File: config.mk
export PLATFORM = asap7
export DESIGN_NAME = seq_mul
export DESIGN_NICKNAME = d
export VERILOG_FILES = /design/src/rtl/seq_mul.sv
export SDC_FILE = /design/constraint.sdc
export NUM_CORES = 1
export LEC_CHECK = 0
export BUFFER_PORTS_ARGS = -buffer_cell BUFx2_ASAP7_75t_R
export CAP_MARGIN = 10
export CORE_ASPECT_RATIO = 0.9
export CORE_MARGIN = 0.75
export CORE_UTILIZATION = 50
export CORNER = BC
export CTS_BUF_LIST = BUFx8_ASAP7_75t_R
export CTS_CLUSTER_DIAMETER = 20
export DETAILED_ROUTE_END_ITERATION = 8
export GPL_TIMING_DRIVEN = 0
export PLACE_DENSITY = 0.8
export SYNTH_ARGS = -nofsm -noshare
export SYNTH_HDL_FRONTEND = slang
export SYNTH_SLANG_ARGS = --single-unit
File: constraint.sdc
# times in ps, capacitances in fF
create_clock -name clk_ -period 340 [get_ports clk_]
set_input_delay 68 -clock clk_ [delete_from_list [all_inputs] [get_ports clk_]]
set_output_delay 68 -clock clk_ [all_outputs]
set_load 0.5 [all_outputs]
File: src/rtl/seq_mul.sv
// Multi-cycle shift-add multiplier: one multiplier bit per clock, valid/ready on both sides.
// Optional two's-complement operands are handled by sign-magnitude conversion around an unsigned core.
module seq_mul #(
  parameter int SIZE_   = 8,
  parameter int SIGNED_ = 0
) (
  input  logic               clk_,
  input  logic               rst_,
  input  logic [SIZE_-1:0]   x_,
  input  logic [SIZE_-1:0]   y_,
  input  logic               in_valid_,
  output logic               in_ready_,
  output logic [2*SIZE_-1:0] p_,
  output logic [SIZE_-1:0]   z_,
  output logic               ovf_,
  output logic               out_valid_,
  input  logic               out_ready_,
  output logic               busy_
);

  localparam int CNT_W = $clog2(SIZE_);
  localparam logic [CNT_W-1:0] LAST = CNT_W'(SIZE_ - 1);

  typedef enum logic [1:0] {
    S_IDLE,
    S_RUN,
    S_DONE
  } state_t;

  state_t               r_state;
  state_t               w_state_nxt;
  logic [2*SIZE_-1:0]   r_mcand;
  logic [SIZE_-1:0]     r_mplier;
  logic [2*SIZE_-1:0]   r_acc;
  logic [CNT_W-1:0]     r_cnt;
  logic                 r_neg;
  logic [2*SIZE_-1:0]   r_p;
  logic [SIZE_-1:0]     r_z;
  logic                 r_ovf;

  logic                 w_accept;
  logic                 w_last;
  logic [SIZE_-1:0]     w_x_mag;
  logic [SIZE_-1:0]     w_y_mag;
  logic                 w_neg;
  logic [2*SIZE_-1:0]   w_acc_nxt;
  logic [2*SIZE_-1:0]   w_prod;
  logic                 w_ovf;

  assign w_accept = (r_state == S_IDLE) && in_valid_;
  assign w_last   = (r_state == S_RUN) && (r_cnt == LAST);

  always_comb begin
    w_state_nxt = r_state;
    case (r_state)
      S_IDLE:  if (in_valid_)  w_state_nxt = S_RUN;
      S_RUN:   if (r_cnt == LAST) w_state_nxt = S_DONE;
      S_DONE:  if (out_ready_) w_state_nxt = S_IDLE;
      default: w_state_nxt = S_IDLE;
    endcase
  end

  always_ff @(posedge clk_ or posedge rst_) begin
    if (rst_) r_state <= S_IDLE;
    else      r_state <= w_state_nxt;
  end

  // Magnitude of the most negative value wraps to itself, which read unsigned is the exact magnitude.
  always_comb begin
    w_x_mag = x_;
    w_y_mag = y_;
    w_neg   = 1'b0;
    if (SIGNED_ != 0) begin
      if (x_[SIZE_-1]) w_x_mag = '0 - x_;
      if (y_[SIZE_-1]) w_y_mag = '0 - y_;
      w_neg = x_[SIZE_-1] ^ y_[SIZE_-1];
    end
  end

  always_comb begin
    w_acc_nxt = r_mplier[0] ? (r_acc + r_mcand) : r_acc;
    w_prod    = r_neg ? ('0 - w_acc_nxt) : w_acc_nxt;
    if (SIGNED_ != 0)
      w_ovf = !((&w_prod[2*SIZE_-1:SIZE_-1]) || !(|w_prod[2*SIZE_-1:SIZE_-1]));
    else
      w_ovf = |w_prod[2*SIZE_-1:SIZE_];
  end

  always_ff @(posedge clk_ or posedge rst_) begin
    if (rst_) begin
      r_mcand  <= '0;
      r_mplier <= '0;
      r_acc    <= '0;
      r_cnt    <= '0;
      r_neg    <= 1'b0;
      r_p      <= '0;
      r_z      <= '0;
      r_ovf    <= 1'b0;
    end else if (w_accept) begin
      r_mcand  <= {{SIZE_{1'b0}}, w_x_mag};
      r_mplier <= w_y_mag;
      r_acc    <= '0;
      r_cnt    <= '0;
      r_neg    <= w_neg;
    end else if (r_state == S_RUN) begin
      r_acc    <= w_acc_nxt;
      r_mcand  <= r_mcand << 1;
      r_mplier <= r_mplier >> 1;
      r_cnt    <= r_cnt + CNT_W'(1);
      if (w_last) begin
        r_p   <= w_prod;
        r_z   <= w_prod[SIZE_-1:0];
        r_ovf <= w_ovf;
      end
    end
  end

  assign in_ready_  = (r_state == S_IDLE);
  assign out_valid_ = (r_state == S_DONE);
  assign busy_      = (r_state == S_RUN);
  assign p_         = r_p;
  assign z_         = r_z;
  assign ovf_       = r_ovf;

endmodule

==> results of run 1 <==
[power groups by stage]
stage | sequential [mW] | combinational [mW] | clock, mW
6_report | 0.520 | 1.36 | 0.244
5_1_grt | 0.527 | 1.41 | 0.256
4_1_cts | 0.519 | 1.35 | 0.247
3_5_place_dp | 0.524 | 1.35 | 0
3_3_place_gp | 0.523 | 1.33 | 0
2_1_floorplan | 0.514 | 1.16 | 0
[how the worst min path moves through the flow]
stage	startpoint	to	slack [ps]	depth (start not counted)
after floorplan	r_mcand[13]	r_mcand[14]	43	1
after global placement	r_mcand[13]	r_mcand[14]	46	1
after detailed placement	r_mcand[13]	r_mcand[14]	48	1
after CTS	x_[0]	r_mcand[0]	39	2
after global routing	y_[7]	r_mplier[7]	38	2
final	x_[0]	r_mcand[0]	40	2
[worst reg2reg max path, delay by kind of cell (launching register included)]
family          cells  stage delay (ps)
compound gates      3               65
simple gates        5              144
fa+ha+maj           2               50
flops               1               58
[final cells by class]
cell class	count	area share
plain buffers	43	0.04759
clock buffers	9	0.02124
multi-input cells	304	0.4535
repair buffers	48	0.05054
well taps	78	0.03068
tie cells	62	0.03658
clock inverters	7	0.006686
inverters	61	0.03618
flip-flops and latches	62	0.3170
[per-layer routing]
layer,vias to the layer above,wire [um],share of wire
M4,36,162,0.12
M5,0,21,0.016
M2,2603,471,0.36
M7,-,0,0
M1,1775,-,-
M6,0,0,0
M3,325,647,0.50
[synth_stat cells (all sizes together) (5+ instances only)]
master	n
AND3	6
OR3	25
XOR2	14
NOR2	22
OAI21	22
MAJ	7
INV	61
NAND2	24
AND4	5
OA21	14
OA211	9
XNOR2	14
AOI211	8
AO21	50
BUF	43
AO32	16
AND2	30
DFFASRHQN	62
AO221	6
[flip-flops by register name, indices dropped and copies added (netlist names)]
signal	count
r_acc	16
r_cnt	3
r_mcand	16
p_	16
ovf_	1
r_state	2
r_mplier	8
[kinds of logic after synthesis]
logic type      after synthesis  share of synthesized area
compound gates              141                     0.2579
xor+xnor                     28                    0.07156
fa+ha+maj                     8                    0.01772
buf+inv                     104                    0.09779
flops                        62                     0.3709
other cells                   1                  0.0006903
simple gates                127                     0.1834
[through the flow]
step                cells  power, mW  hold slack (ps)  area (um^2)
global placement      657      1.849            46.46        71.73
floorplan             532      1.675            42.99        66.03
CTS                   674      2.118            38.97        74.14
detailed placement    658      1.873            47.51        72.07
finish                674      2.119            39.58        74.14
global route          674      2.197            38.13        74.14
==> flow_summary.json, run 1 <==
{
  "grt_max_degree": 39,
  "synth_top_area_share": 0.3709,
  "place_congestion": 0.5782,
  "io_pins": 48,
  "final_cell_mix": "81 x BUFx2, 62 x DFFASRHQNx1, 62 x TIEHIx1, 61 x INVx1, 50 x AO21x1",
  "cts.sinks": 62,
  "period_share": 0.9464,
  "num-nets-final": 612,
  "mostFrequentLayoutCell": "BUFx2",
  "pre_cts_ws_ps": 24.20,
  "m2_usage": 0.2372,
  "tns_ps": 0,
  "drive_above_1_share": 0.3406,
  "yosys_warnings": 1,
  "r2r_cells": 10,
  "die_h_um": 12.18,
  "hold_class": "primary input to register",
  "switchingPower_mw": 0.9039,
  "critical_path_buf_inv_count": 0,
  "placementRows": 39,
  "grt_pass1_wl_um": 2097,
  "setup_viol": 0,
  "r2r-start": "r_mcand[0]",
  "fp.dieW_um": 13.37,
  "m3_usage": 0.2078,
  "cap_violations": 0,
  "ys_seq_area_frac": 0.3709,
  "layout_min_cycle_time_ps": 321.8,
  "critPathLaunch": "r_mcand[0]",
  "setup_slack_ps": 18.22,
  "powerDensity_nw_per_um2": 28580,
  "post-dp-hpwl_um": 989.9,
  "multi_input_area_um2": 33.62,
  "grt.overflow.total": 0,
  "critPathSlowestCell": "DFFASRHQNx1",
  "synth_area_leaders": "DFFASRHQNx1 37%, AO21x1 6.9%, INVx1 4.2%, AND2x2 4.1%, OAI21x1 4.0%",
  "r2r-end": "ovf_",
  "cts_buffer_depth": 2,
  "grt_pass1_vias": 4319,
  "synth_top_area_cell": "DFFASRHQNx1",
  "combPwrFrac": 0.640,
  "postRouteAntennaNets": 0,
  "worstPathMaxFanout": 5,
  "ys_seq_elements": 62,
  "cts_hold_buf": 0,
  "clkTransAtPathRegs_ps": 12,
  "grtUsageTotal": 0.1027,
  "rsz0062_at_grt": "false",
  "cts_setup_buffers": 0,
  "synthArstFlopShare": 1.000,
  "worstPathCellList": "NOR2x1 > FAx1 > MAJx2 > OA211x2 > OR5x1 > AND2x2 > AO221x1 > OR4x1 > OR5x1 > OA31x2",
  "cp-start-kind": "register",
  "end_kind": "register",
  "crit_path_end": "ovf_",
  "final_core_util": 0.5954,
  "slowest_delay_ps": 58,
  "cts_resized": 0,
  "numPortBuffers": 47,
  "drv_slew": 0,
  "arrival_ps": 358,
  "syn2layout_area_growth_pct": 17.00,
  "routed_wl_um": 1303,
  "cts_tree": "done",
  "syn_area_um2": 63.37,
  "clk_latency_ps": 41,
  "busiest_layer": "M2",
  "core-area_um2": 124.5,
  "clock.fmax_ghz": 3.108,
  "skew_ps": 2.149,
  "sequential_cell_area_um2": 23.50,
  "crit_type": "register to register",
  "route.detailed.drc": 0,
  "h-tree-depth": 3,
  "diodes": 0,
  "cts_buffers": 9,
  "tightest_slew_ps": 86.14,
  "synth-main-ff-cell": "DFFASRHQNx1",
  "syn_area_per_cell_um2": 0.1345,
  "drtPass1Iterations": 3,
  "seq_power_share": 0.245,
  "timing.slew.headroom": 0.7308,
  "hold_viol_final": 0,
  "die_area_um2": 162.8,
  "wl_per_cell_um": 1.933,
  "fill_cells": 664,
  "viasPerCell": 7.031,
  "vias": 4739,
  "vdd_ir_drop_max_uv": 8020,
  "total_leakage_power_nw": 38.41,
  "clockPowerShare": 0.115,
  "status": "completed",
  "cp.depth": 10,
  "cpLargestDelayFamily": "simple AND/OR/NAND/NOR gates",
  "netlist_instances": 471,
  "use_m4": 0.03676,
  "r2r_slack_ps": 18,
  "drt_iter0_markers": 142,
  "switching_share": 0.4266,
  "root_buffer": "BUFx8",
  "p_int_mw": 1.215,
  "ys_types": 42,
  "critPathMostFrequentCell": "OR5x1",
  "start_util": 0.5088,
  "cp.required_ps": 376
}
No activity file was read; power rests on OpenSTA's default activity.
==> run 2: changes to the inputs <==
--- a/config.mk
+++ b/config.mk
@@ -9,13 +9,14 @@
 export CAP_MARGIN = 10
 export CORE_ASPECT_RATIO = 0.9
 export CORE_MARGIN = 0.75
-export CORE_UTILIZATION = 50
+export CORE_UTILIZATION = 40
 export CORNER = BC
 export CTS_BUF_LIST = BUFx8_ASAP7_75t_R
 export CTS_CLUSTER_DIAMETER = 20
 export DETAILED_ROUTE_END_ITERATION = 8
 export GPL_TIMING_DRIVEN = 0
-export PLACE_DENSITY = 0.8
+export PLACE_DENSITY = 0.69
+export REMOVE_ABC_BUFFERS = 1
 export SYNTH_ARGS = -nofsm -noshare
 export SYNTH_HDL_FRONTEND = slang
 export SYNTH_SLANG_ARGS = --single-unit
==> run 2 against run 1 <==
Net effect: utilization fell by 13 points; non-clock buffer count decreased by 42; maximum frequency shrank 3.0%; wire length decreased by 3.8%; flip-flop and latch count unchanged; critical path type unchanged; final area decreased by 4.0%; clock-buffer cell count stayed put; global-route usage shrank 2.5 points; final cell count decreased by 4.9%; first-iteration DRC count is 35% lower; sequential power rose by 17%; critical path depth decreased by 3.
==> flow_summary.json, run 2 (synthesis results as in run 1) <==
{
  "drv_slew": 0,
  "core-area_um2": 153.6,
  "vias": 4534,
  "viasPerCell": 7.073,
  "clkTransAtPathRegs_ps": 12,
  "cts_buffer_depth": 2,
  "end_kind": "register",
  "syn2layout_area_growth_pct": 12.29,
  "layout_min_cycle_time_ps": 331.8,
  "cap_violations": 0,
  "total_leakage_power_nw": 35.68,
  "drive_above_1_share": 0.2955,
  "r2r-end": "ovf_",
  "critical_path_buf_inv_count": 1,
  "status": "completed",
  "skew_ps": 2.788,
  "start_util": 0.4125,
  "r2r-start": "r_mplier[0]",
  "drt-m2-wl_um": 509,
  "root_buffer": "BUFx8",
  "io_pins": 48,
  "dr_wl_m3_um": 600,
  "placementRows": 43,
  "h-tree-depth": 3,
  "post-dp-hpwl_um": 864.4,
  "hold_class": "primary input to register",
  "cts_hold_buf": 0,
  "die_h_um": 13.44,
  "final_cell_mix": "62 x DFFASRHQNx1, 62 x TIEHIx1, 60 x INVx1, 50 x AO21x1, 47 x BUFx2",
  "powerDensity_nw_per_um2": 28410,
  "grt_pass1_wl_um": 1961,
  "die_area_um2": 198.4,
  "final_core_util": 0.4632,
  "grtUsageTotal": 0.07811,
  "r2r_slack_ps": 8,
  "drtPass1Iterations": 3,
  "cts_tree": "done",
  "clock.fmax_ghz": 3.013,
  "critPathSlowestCell": "DFFASRHQNx1",
  "timing.slew.headroom": 0.6219,
  "min_delay_path_depth": 2,
  "wl_per_cell_um": 1.955,
  "setup_viol": 0,
  "cp-start-kind": "register",
  "grt_pass1_vias": 4139,
  "tns_ps": 0,
  "hold_viol_final": 0,
  "cts_buffers": 9,
  "num-nets-final": 571,
  "routed_wl_um": 1253,
  "grt.overflow.total": 0,
  "rsz0062_at_grt": "false",
  "worstPathCellList": "INVx1 > AND3x1 > OA211x2 > OR5x1 > NAND2x1 > OR5x1 > OA31x2",
  "worstHoldStart": "x_[0]",
  "hold_end": "r_mcand[0]",
  "grt_max_degree": 38,
  "slowest_delay_ps": 91,
  "clk_latency_ps": 41,
  "arrival_ps": 359,
  "cp.required_ps": 367,
  "tightest_slew_ps": 121.0,
  "cts.sinks": 62,
  "fp.dieW_um": 14.77,
  "m4_length_um": 115,
  "r2r_cells": 7,
  "critPathMostFrequentCell": "OR5x1",
  "drt_iter0_markers": 92,
  "postRouteAntennaNets": 0,
  "diodes": 0,
  "vdd_ir_drop_max_uv": 8706,
  "cpLargestDelayFamily": "simple AND/OR/NAND/NOR gates",
  "route.detailed.drc": 0,
  "numPortBuffers": 47,
  "period_share": 0.9760,
  "place_congestion": 0.5643,
  "crit_type": "register to register",
  "worstPathMaxFanout": 18
}
[run 2: cell types whose count changed in the layout (fill, tap and decap cells not counted), sizes merged]
cell   change
BUF       -42
NAND2      +1
[run 2: layout make-up]
class,instances,area [um^2]
inverter,61,2.712
clock buffer,9,1.575
timing repair buffer,49,3.864
fill,789,82.45
tie,62,2.712
tap,86,2.508
sequential,62,23.50
multi-input combinational,305,33.78
clock inverter,7,0.4957
[run 2: per-stage QoR]
step | worst slack, ps | hold WS (ps) | area (um^2) | total power [mW] | cells
6_report | 8.156 | 38.81 | 71.15 | 2.021 | 641
5_1_grt | 0.03844 | 38.00 | 71.15 | 2.096 | 641
4_1_cts | 9.324 | 38.77 | 71.03 | 2.018 | 640
3_5_place_dp | -130.5 | 45.56 | 68.77 | 1.778 | 623
3_3_place_gp | -126.6 | 45.14 | 68.44 | 1.762 | 622
2_1_floorplan | -44.96 | 43.01 | 62.50 | 1.582 | 489
[run 2: repair_timing]
item | in CTS | in global routing
resized for setup | 4 | 0
endpoints found under the hold margin | 0 | 0
cloned | 1 | 0
pin swaps | 1 | 1
setup buffers | 0 | 1
setup endpoints to repair | 58 | 1
[run 2: worst max path at each step]
| stage | depth (start not counted) | startpoint | end | slack (ps) |
|---|---|---|---|---|
| floorplan | 5 | r_state[1] | r_acc[1] | -45 |
| global placement | 6 | r_state[0] | r_acc[1] | -127 |
| detailed placement | 5 | r_state[1] | r_acc[1] | -131 |
| CTS | 4 | r_state[0] | busy_ | 9 |
| global route | 7 | r_mplier[0] | ovf_ | 0.04 |
| finish | 7 | r_mplier[0] | ovf_ | 8 |
[run 2: per-layer routing]
layer / GRT usage / vias to the layer above / share of wire
M1: - / 1697 / -
M2: 0.1869 / 2516 / 0.41
M3: 0.1529 / 283 / 0.48
M4: 0.02201 / 38 / 0.092
M5: 0.02065 / 0 / 0.023
M6: 0 / 0 / 0
M7: 0 / - / 0
[run 2: power breakdown]
| part | switching (mW) | internal [mW] | total (mW) | leakage [nW] |
|---|---|---|---|---|
| logic | 0.584 | 0.588 | 1.17 | 27.1 |
| registers | 0.177 | 0.430 | 0.607 | 6.92 |
| clock network | 0.114 | 0.128 | 0.242 | 1.70 |
==> run 3: changes to the inputs <==
==> constraint.sdc (replaced) <==
# times in ps, capacitances in fF
create_clock -name clk_ -period 405 [get_ports clk_]
set_input_delay 81 -clock clk_ [delete_from_list [all_inputs] [get_ports clk_]]
set_output_delay 81 -clock clk_ [all_outputs]
set_load 0.5 [all_outputs]
==> run 3 against run 2 <==
Net effect: first-iteration DRC count down 11%; utilization is 0.15 points lower; wire length fell by 1.4%; die area is the same; critical path depth decreased by 4; flip-flop and latch count is the same; largest power group unchanged; global-route usage about the same; critical endpoint is now busy_; combinational power is 16% lower; sequential power fell by 16%; power shrank 16%; largest cell class unchanged; highest routed layer unchanged; final cell count shrank 0.31%.
==> flow_summary.json, run 3 (synthesis results as in run 1) <==
{
  "powerDensity_nw_per_um2": 23890,
  "cts_setup_buffers": 0,
  "syn2layout_area_growth_pct": 11.92,
  "postRouteAntennaNets": 0,
  "cap_violations": 0,
  "p_int_mw": 0.9625,
  "post-dp-hpwl_um": 864.4,
  "grt_pass1_wl_um": 1956,
  "grt.overflow.total": 0,
  "drtPass1Iterations": 4,
  "tns_ps": 0,
  "place_congestion": 0.5643,
  "drive_above_1_share": 0.2929,
  "cts_buffers": 9,
  "final_cell_mix": "62 x DFFASRHQNx1, 62 x TIEHIx1, 60 x INVx1, 50 x AO21x1, 47 x BUFx2",
  "core-area_um2": 153.6,
  "clk_latency_ps": 41,
  "rsz0062_at_grt": "false",
  "design_area_um2": 70.92,
  "placementRows": 43,
  "diodes": 0,
  "setup_viol": 0,
  "switching_share": 0.4318,
  "die_area_um2": 198.4,
  "routed_wl_um": 1236,
  "placed_area_um2": 68.77,
  "slowest_delay_ps": 86,
  "numPortBuffers": 47,
  "combPwrFrac": 0.578,
  "seq_power_share": 0.302,
  "die_h_um": 13.44,
  "setup_slack_ps": 19.57,
  "tightest_slew_ps": 198.5,
  "root_buffer": "BUFx8",
  "vias": 4521,
  "start_util": 0.4125,
  "grtUsageTotal": 0.07800,
  "critPathSlowestCell": "DFFASRHQNx1",
  "multi_input_area_um2": 33.68,
  "io_pins": 48,
  "h-tree-depth": 3,
  "cts_tree": "done",
  "sequential_cell_area_um2": 23.50,
  "switchingPower_mw": 0.7316,
  "worstPathMaxFanout": 32,
  "vdd_ir_drop_max_uv": 7357,
  "cts_buffer_depth": 2,
  "total_leakage_power_nw": 35.39,
  "wl_per_cell_um": 1.934,
  "grt_pass1_vias": 4133,
  "viasPerCell": 7.075,
  "period_share": 0.9517,
  "clockPowerShare": 0.120,
  "layout_min_cycle_time_ps": 385.4,
  "end_kind": "primary output",
  "status": "completed",
  "num-nets-final": 569,
  "cts_hold_buf": 0,
  "timing.hold.ws_ps": 43.95,
  "worstPathCellList": "NAND2x2 > INVx2 > BUFx2",
  "drv_slew": 0,
  "timing.slew.headroom": 0.3796,
  "route.detailed.drc": 0,
  "skew_ps": 2.369,
  "cts.sinks": 62,
  "hold_class": "register to register",
  "fill_cells": 791,
  "clock.fmax_ghz": 2.594,
  "cp-start-kind": "register",
  "cts_resized": 2,
  "cp.required_ps": 324,
  "arrival_ps": 304,
  "clkTransAtPathRegs_ps": 12,
  "fp.dieW_um": 14.77,
  "crit_type": "register to primary output",
  "hold_viol_final": 0,
  "grt_max_degree": 38,
  "pre_cts_ws_ps": -65.50,
  "drt_iter0_markers": 82
}
## run 3: critical path: cells and delay by family (launching register included)
family / cells / cell delay [ps]
buffers and inverters: 2 / 95
and+or+nand+nor: 1 / 79
DFF: 1 / 86
## run 3: through the flow
stage / utilization / power (mW) / cells
2_1_floorplan: - / 1.328 / 489
3_3_place_gp: 0.4456 / 1.479 / 622
3_5_place_dp: 0.4477 / 1.492 / 623
4_1_cts: 0.4617 / 1.694 / 639
5_1_grt: 0.4617 / 1.756 / 639
6_report: 0.4617 / 1.694 / 639
## run 3: power by group through the flow
stage               clock network [mW]  logic, mW  registers [mW]
floorplan                            0      0.834           0.494
global placement                     0      0.966           0.513
detailed placement                   0      0.979           0.514
CTS                              0.205      0.978           0.511
global route                     0.213       1.02           0.521
finish                           0.204      0.979           0.511
## run 3: final timing paths
path	startpoint	to	slack, ps	cells past startpoint
max reg2reg	r_state[0]	r_acc[1]	42	6
min in group asynchronous	rst_	r_mplier[5]	54	2
min	r_mcand[13]	r_mcand[14]	44	1
max	r_state[1]	busy_	20	3
min reg2reg	r_mcand[13]	r_mcand[14]	44	1
max in group asynchronous	rst_	p_[4]	288	3
## run 3: layer usage
layer  vias up  global-route usage  wire [um]
M3         280              0.1526        591
M6           0                   0          0
M5           0             0.02065         27
M7           -                   0          0
M1        1692                   -          -
M4          34             0.02201        106
M2        2515              0.1867        511
## run 3: final cells by class
type / instances / share of cell area
Clock buffer: 9 / 0.02220
Clock inverter: 7 / 0.006990
Inverter: 61 / 0.03803
Multi-Input combinational cell: 304 / 0.4749
Sequential cell: 62 / 0.3314
Tap cell: 86 / 0.03536
Tie cell: 62 / 0.03824
Timing Repair Buffer: 48 / 0.05284
